===== src/rtl/demux_pkg.sv =====
// Shared types, default sizes and the lane-mapping helper for the serial-to-parallel
// demultiplexer (demux1_8_deser) and its lane index counter.
package demux_pkg;

  localparam int DEMUX_LANES = 8;
  localparam int DEMUX_SEL_W = 3;

  typedef enum logic [1:0] {
    COLLECT,
    FULL,
    PARITY
  } state_e;

  // Translate a counter index into the physical lane it fills.
  function automatic int map_lane(input int idx, input int lanes, input bit lsb_first);
    return lsb_first ? idx : (lanes - 1 - idx);
  endfunction

endpackage


===== src/rtl/demux1_8_deser_lane_index_ctr.sv =====
// Lane index counter: increments per stored bit, wraps naturally at 2**SEL_W,
// and can be synchronously cleared (clear applies before the increment).
module lane_index_ctr
  import demux_pkg::*;
#(
  parameter int SEL_W = DEMUX_SEL_W
) (
  input  logic             clk_i,
  input  logic             rst_ni,
  input  logic             inc_i,
  input  logic             clr_i,
  output logic [SEL_W-1:0] sel_o,
  output logic             wrap_o
);

  logic [SEL_W-1:0] sel_q, sel_d;

  always_comb begin
    sel_d = sel_q;
    if (clr_i) sel_d = '0;
    if (inc_i) sel_d = sel_d + SEL_W'(1);
  end

  always_ff @(posedge clk_i or negedge rst_ni) begin
    if (!rst_ni) sel_q <= '0;
    else         sel_q <= sel_d;
  end

  assign sel_o  = sel_q;
  assign wrap_o = &sel_q;

endmodule


===== src/rtl/demux1_8_deser.sv =====
// Serial-to-parallel demultiplexer: assembles LANES serial bits into a word on a valid/ready port.
// Define DEMUX1_8_PARITY_EN to expect an even-parity bit after each word and report parity_err.
module demux1_8_deser
  import demux_pkg::*;
#(
  parameter int LANES     = DEMUX_LANES,
  parameter int SEL_W     = DEMUX_SEL_W,
  parameter int LSB_FIRST = 1
) (
  input  logic             clk,
  input  logic             rst_n,
  input  logic             in_valid,
  input  logic             in_bit,
  output logic             in_ready,
  input  logic             frame_sync,
  output logic             out_valid,
  input  logic             out_ready,
  output logic [LANES-1:0] out_data,
  output logic [SEL_W-1:0] sel,
  output logic             overrun
`ifdef DEMUX1_8_PARITY_EN
  ,output logic            parity_err
`endif
);

  state_e           state_q, state_d;
  logic [LANES-1:0] shadow_q, shadow_d;
  logic [LANES-1:0] out_data_q, out_data_d;
  logic             out_valid_q, out_valid_d;
  logic             overrun_q, overrun_d;
`ifdef DEMUX1_8_PARITY_EN
  logic             parity_err_q, parity_err_d;
`endif

  logic             accept;
  logic             store_bit;
  logic             last_lane;
  logic [SEL_W-1:0] sel_cnt;
  logic [SEL_W-1:0] lane_idx;

  assign in_ready = (state_q == FULL) ? out_ready : 1'b1;
  assign accept   = in_valid & in_ready;

  // A bit accepted in PARITY is the parity bit itself unless a sync restarts the word with it.
  assign store_bit = accept & ((state_q != PARITY) | frame_sync);

  // frame_sync takes effect before the bit, so a same-cycle bit lands in lane map(0).
  assign lane_idx = SEL_W'(map_lane(frame_sync ? 0 : int'(sel_cnt), LANES, LSB_FIRST != 0));

  lane_index_ctr #(
    .SEL_W (SEL_W)
  ) u_ctr (
    .clk_i  (clk),
    .rst_ni (rst_n),
    .inc_i  (store_bit),
    .clr_i  (frame_sync),
    .sel_o  (sel_cnt),
    .wrap_o (last_lane)
  );

  always_comb begin
    state_d     = state_q;
    shadow_d    = frame_sync ? '0 : shadow_q;
    out_data_d  = out_data_q;
    out_valid_d = out_valid_q;
    overrun_d   = overrun_q | (in_valid & ~in_ready);
`ifdef DEMUX1_8_PARITY_EN
    parity_err_d = parity_err_q;
`endif
    if (store_bit) shadow_d[lane_idx] = in_bit;

    case (state_q)
      COLLECT: begin
        if (accept && last_lane && !frame_sync) begin
`ifdef DEMUX1_8_PARITY_EN
          state_d = PARITY;
`else
          out_data_d  = shadow_d;
          out_valid_d = 1'b1;
          shadow_d    = '0;
          state_d     = FULL;
`endif
        end
      end
      FULL: begin
        if (out_ready) begin
          out_valid_d = 1'b0;
          state_d     = COLLECT;
        end
      end
`ifdef DEMUX1_8_PARITY_EN
      PARITY: begin
        if (frame_sync) begin
          state_d = COLLECT;
        end else if (accept) begin
          out_data_d   = shadow_q;
          parity_err_d = ^{shadow_q, in_bit};
          out_valid_d  = 1'b1;
          shadow_d     = '0;
          state_d      = FULL;
        end
      end
`endif
      default: state_d = COLLECT;
    endcase
  end

  always_ff @(posedge clk or negedge rst_n) begin
    if (!rst_n) begin
      state_q     <= COLLECT;
      shadow_q    <= '0;
      out_data_q  <= '0;
      out_valid_q <= 1'b0;
      overrun_q   <= 1'b0;
    end else begin
      state_q     <= state_d;
      shadow_q    <= shadow_d;
      out_data_q  <= out_data_d;
      out_valid_q <= out_valid_d;
      overrun_q   <= overrun_d;
    end
  end

`ifdef DEMUX1_8_PARITY_EN
  always_ff @(posedge clk or negedge rst_n) begin
    if (!rst_n) parity_err_q <= 1'b0;
    else        parity_err_q <= parity_err_d;
  end

  assign parity_err = parity_err_q;
`endif

  assign out_data  = out_data_q;
  assign out_valid = out_valid_q;
  assign overrun   = overrun_q;
  assign sel       = sel_cnt;

endmodule


===== config.mk =====
export PLATFORM = ihp-sg13g2
export DESIGN_NAME = demux1_8_deser
export DESIGN_NICKNAME = d
export VERILOG_FILES = /design/src/rtl/demux_pkg.sv /design/src/rtl/demux1_8_deser_lane_index_ctr.sv /design/src/rtl/demux1_8_deser.sv
export SDC_FILE = /design/constraint.sdc
export NUM_CORES = 1
export LEC_CHECK = 0
export ABC_AREA = 1
export BUFFER_PORTS_ARGS = -buffer_cell sg13g2_buf_2
export CORE_AREA = 20 20 106 100
export CTS_CLUSTER_DIAMETER = 50
export DETAILED_ROUTE_END_ITERATION = 7
export DIE_AREA = 0 0 126 120
export PLACE_DENSITY_LB_ADDON = 0.1
export SYNTH_ARGS = -nofsm -noshare
export SYNTH_HDL_FRONTEND = slang
export SYNTH_SLANG_ARGS = --single-unit

===== constraint.sdc =====
create_clock -name clk -period 1.6 [get_ports clk]
set_input_delay 0.08 -clock clk [delete_from_list [all_inputs] [get_ports clk]]
set_output_delay 0.08 -clock clk [all_outputs]
set_load 0.01 [all_outputs]

==> results of run 1 <==
==> cell type report <==
| type | count | share of cell area |
|---|---|---|
| Clock buffer | 5 | 0.0344 |
| Timing Repair Buffer | 24 | 0.0989 |
| Inverter | 11 | 0.0361 |
| Sequential cell | 20 | 0.464 |
| Multi-Input combinational cell | 86 | 0.366 |
==> sequential cells by signal, summed over array words and instances, names as in the netlist <==
register / flops
out_data: 8
shadow_q: 7
u_ctr.sel_o: 3
out_valid: 1
overrun: 1
==> metrics by stage <==
stage                     instances  power, W  utilization  hold WS, ns  instance area (µm²)
final                           146   0.00102        0.327       0.0991                 2110
after global routing            146   0.00105        0.327        0.102                 2110
after CTS                       146   0.00103        0.327       0.0947                 2110
after detailed placement        141  0.000794        0.315        0.275                 2040
after global placement          141  0.000794        0.315        0.274                 2040
after floorplan                 120  0.000765            -        0.177                 1910
==> cell families (layout without fill, tap and decap cells) <==
| family | count (synthesis) | count (layout) |
|---|---|---|
| AOI/OAI and AO/OA | 9 | 9 |
| DFF | 20 | 20 |
| xor gates and xnor gates | 2 | 2 |
| buffers and inverters | 14 | 40 |
| and+or+nand+nor | 75 | 75 |
==> worst paths after layout <==
| kind | end | from | depth (start not counted) |
|---|---|---|---|
| worst min-delay path | out_data[1]$_DFFE_PN0P_ | rst_n | 1 |
| max in group asynchronous | u_ctr.sel_o[1]$_DFF_PN0_ | rst_n | 2 |
| worst max register to register | out_data[5]$_DFFE_PN0P_ | u_ctr.sel_o[2]$_DFF_PN0_ | 8 |
| worst min register to register | overrun$_DFF_PN0_ | overrun$_DFF_PN0_ | 2 |
| worst max-delay path | out_data[5]$_DFFE_PN0P_ | u_ctr.sel_o[2]$_DFF_PN0_ | 8 |
| min in group clk | overrun$_DFF_PN0_ | in_valid | 3 |
==> metal layers <==
layer   track usage  vias to the layer above  wire [µm]
Metal5            0                        -          0
Metal4            0                        0         11
Metal3       0.0633                        4       1830
Metal2       0.0817                      363       1790
Metal1            -                      452          -
==> where the power goes <==
part / internal (W) / total [W] / switching, W
clock: 0.000115 / 0.000236 / 0.000120
combinational: 0.0000306 / 0.0000767 / 0.0000461
sequential: 0.000696 / 0.000707 / 0.0000109
==> cell usage in the layout, fill, tap and decap left out, drive strengths merged <==
master  count
a21oi       5
xnor2       2
and3        3
inv        11
nor2        4
o21ai       4
buf        29
nand3      15
nor2b       7
dfrbpq     20
nand2      43
nor3        3
==> impl.org, run 1 <==
** Outcome
- Status :: finished, final reports clean

** Placement
- Gpl congestion :: about 0.48
- Quantity of I/O buffers inserted on ports :: 19
- Placed wire-length estimate :: between 2 and 3 mm
- At the placement stage, the worst setup path has a slack of slightly above 0.5 ns.

** STA
- Sum of negative setup slack :: 0 ns
- Final-report setup violation count :: 0
- Final number of max-transition violations :: 0
- In the post-route analysis, the smallest setup slack over all paths is 0.515 ns.
- Subtracting the final worst setup slack from the clock period gives between 1 and 1.5 ns.
- The count of endpoints failing hold in the final timing report was 0.
- Top achievable clock speed :: between 900 and 1000 MHz
- In this run the tightest slew margin relative to its limit is 0.899.
- Number of max-fanout violations in the final report :: 0
- For the pin with the worst max-slew slack, the measured transition is around 0.25 ns.
- For the final database, setup skew stands at 0.00734 ns.
- Period Utilization, post-route :: 0.678
- Unrepaired setup endpoints after global routing :: false

** Power
- Dividing total power by cell area gives a power density of 483 nW/µm².
- IR analysis of the VDD net gives a maximum drop of 0.00254 V.
- Static leakage :: between 200 and 300 nW

** Synth
- Combinational family with the most area after synthesis :: simple AND/OR/NAND/NOR gates
- The share of synthesized area in the top cell type comes to 0.512.
- For this run, the number of Yosys warnings is 1.
- The largest total area in the synthesized netlist belongs to dfrbpq_1.
- Measured against the total synthesized area, the mux share comes to 0.
- Share of the synthesized area in compound gates (AO/OA/AOI/OAI) :: 0.0455
- After synthesis, the cell types taking the most area are dfrbpq_1 51%, nand2_1 15%, nand3_1 7.1%.
- Share of the yosys chip area belonging to registers :: 0.512
- Averaged over all synthesized cells, the footprint is approximately 16 µm².
- Nets in the synthesized netlist :: 126
- Counting instances in the post-synthesis netlist gives the leading cell types as 40 x nand2_1, 20 x dfrbpq_1, 15 x nand3_1, 8 x inv_1.
- Post-synthesis share of cell area spent on xor and xnor gates :: 0.0152
- Post-synthesis instance area :: approximately 1900 µm²
- Flip-flop and latch count after synthesis :: 20
- Most repeated cell in the gate-level netlist after synthesis :: nand2_1
- Most used flip-flop cell after synthesis :: dfrbpq_1
- The cell count after synthesis came out at 120.
- Of the total synthesized cell area, the portion taken by AND, OR, NAND and NOR gates is 0.343.
- Yosys cell types :: 20

** Clocking
- Post-cts repair resize count :: 0
- Clock-pin slew was measured on the worst setup and hold paths at 0.05 ns.
- Post-CTS Repair Setup Buffers :: 0
- Total CTS buffers :: 5
- CTS tree :: built
- Clock tree synthesis selected as its root buffer the cell buf_4.
- Htree depth :: 2
- In this run the deepest clock path goes through 2 buffers.
- Skew-Pair Late Insertion Delay :: roughly 0.19 ns
- After clock tree synthesis, the flow added hold-fix buffers numbering 0.
- Sink count of the clock tree :: 20

** Drt
- Dividing the detail-routed via count by the number of cells gives roughly 5.6.
- The count of nets left with antenna violations once routing finished came out at 0.
- DRC errors left :: 0
- The first detailed-routing pass ran for 4 iterations.
- Total via count in the routed design :: a little over 800
- After detailed routing, the total wire length is 3.63 mm.
- Number of DRC violations after detailed-routing iteration 0 :: 42
- Wire per inst :: ~25 µm

** GRT
- The number of global-route vias before repair came to a little over 900.
- Summed over all layers, the global routing overflow is 0.
- Wire length of the first global-routing pass :: 5.75 mm
- Global-route usage over all layers :: 0.0357
- Number of antenna violations at the first check in global routing :: 0
- Entering global routing, the biggest net connects 9 pins.

** Final layout
- The layout has roughly 460 filler cells.
- In the final layout, the multi-input gates occupy roughly 770 µm².
- Synth-to-layout area growth :: 10.3%
- Proportion of layout cells with a drive suffix above 1 :: 0.267
- Antenna cell count :: 0
- The net count of the finished layout is 154.
- Area used by sequential logic in the layout :: around 980 µm²

** Floorplanning
- The floorplan has 20 rows.
- The initial utilization of the core area, before any placement, comes to 0.296.
- During I/O placement, the number of pins put on the boundary was 20.
- Total core area :: 6460 µm²
- During tapcell insertion the tool placed 0 well taps.
- Chip height :: around 120 µm
- Full die area :: 15100 µm²
- Die width :: roughly 130 µm

** Critical path
- At the worst endpoint, the arrival time is about 1.2 ns.
- The cell that appears most often on the critical path is nand2_1.
- Walking the worst path, the cells encountered are inv_1, nor2_2, inv_2, nor3_2, nand2_2, buf_1, nand2_1, nand2_1.
- Worst EP required :: roughly 1.7 ns
- Startpoint-to-endpoint class of the critical path :: reg -> reg
- Crit start category :: flop
- Of all nets on the critical path, the largest fanout is 8.
- STA classifies the critical path endpoint as a flop.
- Broken down by cell family, the worst path's largest delay share belongs to simple AND/OR/NAND/NOR gates.
- Critical-path top delay cell :: dfrbpq_1
- For flop-to-flop paths, the worst setup slack is 0.51 ns.
- The critical path contains buffers and inverters numbering 3 combined.
- Max stage delay on crit path :: 0.24 ns

** Flow run
- # Max-Cap Violations :: 0

** Worst hold path
- Kind of path behind the tightest hold check :: in -> async
Power figures use the tool's default switching activity.
==> run 2: changes to the inputs <==
--- a/config.mk
+++ b/config.mk
@@ -5,12 +5,12 @@
 export SDC_FILE = /design/constraint.sdc
 export NUM_CORES = 1
 export LEC_CHECK = 0
-export ABC_AREA = 1
+export ABC_AREA = 0
 export BUFFER_PORTS_ARGS = -buffer_cell sg13g2_buf_2
-export CORE_AREA = 20 20 106 100
+export CORE_AREA = 20 20 102 97
 export CTS_CLUSTER_DIAMETER = 50
 export DETAILED_ROUTE_END_ITERATION = 7
-export DIE_AREA = 0 0 126 120
+export DIE_AREA = 0 0 122 117
 export PLACE_DENSITY_LB_ADDON = 0.1
 export SYNTH_ARGS = -nofsm -noshare
 export SYNTH_HDL_FRONTEND = slang
==> constraint.sdc (replaced) <==
create_clock -name clk -period 0.9 [get_ports clk]
set_input_delay 0.045 -clock clk [delete_from_list [all_inputs] [get_ports clk]]
set_output_delay 0.045 -clock clk [all_outputs]
set_load 0.01 [all_outputs]
==> run 2 against run 1 <==
  * Global-route usage down 0.20 points
  * First-iteration DRC count up 69%
  * Worst setup slack worse by 0.48 ns
  * Total power up 85%
==> impl.org, run 2 <==
** Outcome
- The run finished with clean final reports.

** GRT
- Wire length of the first global-routing pass :: roughly 5.1 mm
- Global-route usage over all layers :: 0.0337
- Largest net degree at the start of global routing :: 9
- Number of antenna violations at the first check in global routing :: 0
- The number of global-route vias before repair came to just over 800.
- Summed over all layers, the global routing overflow is 0.

** Floorplanning
- Total core area :: 5860 µm²
- In this run the horizontal extent of the chip is about 120 µm.
- Starting Density :: 0.300
- Std-Cell Rows :: 19
- The floorplan step defined a die boundary enclosing between 10000 and 15000 µm².
- Across the placement rows, the number of tap cells is 0.
- In this run the vertical extent of the chip is between 100 and 150 µm.
- 20 I/O pins were placed.

** Power
- In this run the static leakage power is roughly 240 nW.
- Summing internal, switching and leakage power gives 0.00188 W.
- The worst-case IR drop observed on VDD is 0.00762 V.
- Areal power density over the cells :: 876 nW/µm²

** Clocking
- Total CTS buffers :: 5
- Clock-pin slew was measured on the worst setup and hold paths at about 0.04 ns.
- The H-tree generated during clock tree synthesis spans 2 levels.
- CTS Root Cell :: buf_4
- CTS saw 20 sinks.
- Maximum buffer depth of the clock tree :: 2
- CTS tree :: built
- At the later pin of the worst-skew pair, clock insertion delay measures roughly 0.19 ns.

** Synth
- For this run, the number of Yosys warnings is 1.
- Most repeated cell in the gate-level netlist after synthesis :: dfrbpq_1
- Leading area contributor after synthesis :: dfrbpq_1
- The share of the Yosys chip area taken by registers is 0.557.
- Synthesized area divided by synthesized cell count :: ~20 µm²
- After synthesis, the cell types taking the most area are dfrbpq_1 56%, mux2_1 7.2%, nand2_1 3.3%.
- The synthesized netlist occupies a cell area of roughly 1800 µm².
- Yosys cell types :: 28
- The commonest cells after synthesis are 20 x dfrbpq_1, 8 x nand2_1, 7 x mux2_1, 6 x o21ai_1.
- Counting every instance in the synthesized netlist gives 90.
- Of the post-synthesis cell area, the dominant cell type holds 0.557.
- Counting flops and latches in the post-synthesis netlist gives 20.
- The number of nets in the synthesized netlist is 96.
- For this run, the leading register cell type out of synthesis is dfrbpq_1.

** Critical path
- Maximum fanout encountered on the critical timing path :: 7
- Critical-path top delay cell :: dfrbpq_2
- Worst EP required :: 0.97 ns
- For the worst setup path, the data arrival time is 0.94 ns.
- Among cell families on the critical path, the largest total delay comes from simple AND/OR/NAND/NOR gates.
- Max stage delay on crit path :: roughly 0.23 ns
- The signal on the critical path passes through nand2_2, or4_1, buf_4, mux2_1.
- Startpoint-to-endpoint class of the critical path :: reg -> reg
- CP endpoint kind :: flop
- Crit start category :: flop
- WP buf/inv :: 1

** Final layout
- Leaving out fill and tap cells, the most frequent cell in the layout is buf_2.
- The register with the most flip-flops in the layout has 8 of them.
- Leading cell types in the layout, fill and taps excluded :: 25 x buf_2, 17 x buf_1, 17 x dfrbpq_1
- Layout Nets :: approximately 140
- Synth-to-layout area growth :: 22.2%
- Of the cells placed in the final design, the portion with a size suffix greater than 1 is 0.336.
- 0 antenna diodes ended up in the layout.

** Drt
- The detail route stage leaves a number of antenna-violating nets equal to 0.
- In the routed layout, each cell is associated on average with a via count of about 5.7.
- For this run, design rule violations remaining after detail routing come to 0.
- The final layout contains routed wiring with a total length of 3.23 mm.
- Number of DRC violations after detailed-routing iteration 0 :: between 70 and 80
- First-pass iteration count of the detailed router :: 4
- Detailed routing inserted a total of 760 vias.
- Dividing the detail-routed wire length by the instance count gives about 24 µm.

** STA
- Setup violations remaining at the end of the flow were counted as 0.
- Unrepaired setup endpoints after global routing :: true
- Period Utilization, post-route :: 0.967
- Worst slew margin :: 0.943
- The final number of max-transition violations was 0.
- For this run, the top clock speed supported by timing is between 1000 and 1500 MHz.
- Worst-case hold slack :: 0.0659 ns
- Min cycle time layout :: ~0.87 ns
- Clock skew after layout :: 0.00139 ns
- At the pin with the least slew margin, the transition time is approximately 0.14 ns.
- The count of endpoints failing hold in the final timing report was 0.
- The max-fanout violation count came to 0.

** Placement
- At the end of routability-driven placement, the weighted congestion stood at between 0.4 and 0.5.
- Detailed placement finished with a half-perimeter wire length of 2.48 mm.
- Quantity of I/O buffers inserted on ports :: 19

** Worst hold path
- Kind of path behind the tightest hold check :: in -> reg

** Flow run
- Across the run, the number of max-cap violations was 0.
==> run 2: changes by cell type after synthesis, moves of 3 or more <==
| cell | previous run | this run |
|---|---|---|
| nand2_1 | 40 | 8 |
| inv_1 | 8 | 3 |
| and2_1 | 0 | 4 |
| mux2_1 | 0 | 7 |
| nand4_1 | 0 | 5 |
| nor3_2 | 3 | 0 |
| nand3_1 | 15 | 4 |
| nor2_1 | 2 | 5 |
==> run 2: path summary, 6_finish.rpt <==
check	endpoint	from	slack (ns)	depth (start not counted)
max	out_data[7]$_DFFE_PN0P_	u_ctr.sel_o[2]$_DFF_PN0_	0.03	4
min	overrun$_DFF_PN0_	in_valid	0.07	2
max reg2reg	out_data[7]$_DFFE_PN0P_	u_ctr.sel_o[2]$_DFF_PN0_	0.03	4
min reg2reg	out_data[6]$_DFFE_PN0P_	out_data[6]$_DFFE_PN0P_	0.29	2
max in group asynchronous	shadow_q[5]$_DFF_PN0_	rst_n	0.62	2
min in group asynchronous	shadow_q[2]$_DFF_PN0_	rst_n	0.09	1
==> run 2: final cells by class <==
class / count / area, µm²
fill: 388 / 3710
sequential: 20 / 985
multi-input combinational: 62 / 693
timing repair buffer: 41 / 357
clock buffer: 8 / 94.3
inverter: 3 / 18.1
==> run 2: cell families after synthesis <==
family	after synthesis	share of synthesized area
simple gates	41	0.217
flops	20	0.557
compound gates	11	0.0598
buf+inv	8	0.0691
mux	7	0.0722
xor+xnor	3	0.0248
==> run 2: worst register-to-register path, stage by stage (launching register included) <==
cell      delay [ns]
dfrbpq_2        0.23
nand2_2         0.07
or4_1           0.22
buf_4           0.11
mux2_1          0.13
==> run 2: what timing repair did <==
item | 4_1_cts | 5_1_grt
hold buffers | 0 | 0
setup endpoints to repair | 3 | 17
pin swaps | 2 | 6
gates resized for setup | 1 | 11
setup buffers | 0 | 4
endpoints found under the hold margin | 0 | 0
==> run 2: metal layers <==
metal | track usage | wire (µm) | share of wire
Metal2 | 0.0833 | 1810 | 0.56
Metal3 | 0.0541 | 1390 | 0.43
Metal4 | 0 | 35 | 0.011
Metal5 | 0 | 0 | 0
==> run 2: power breakdown <==
| group | internal, W | switching, W | total [W] |
|---|---|---|---|
| Combinational | 0.0000852 | 0.0000869 | 0.000172 |
| Clock | 0.000242 | 0.000202 | 0.000443 |
| Sequential | 0.00125 | 0.0000198 | 0.00127 |
| Total | 0.00157 | 0.000308 | 0.00188 |
==> run 2: metrics by stage <==
step / cells / setup slack (ns) / cell area [µm²] / utilization / TNS, ns
after floorplan: 90 / -0.00175 / 1760 / - / -0.00278
after global placement: 122 / -0.000941 / 1970 / 0.337 / -0.00105
after detailed placement: 122 / -0.00713 / 1970 / 0.337 / -0.0123
after CTS: 130 / 0.00226 / 2070 / 0.353 / 0
after global routing: 134 / -0.0136 / 2150 / 0.367 / -0.0788
final: 134 / 0.0300 / 2150 / 0.367 / 0
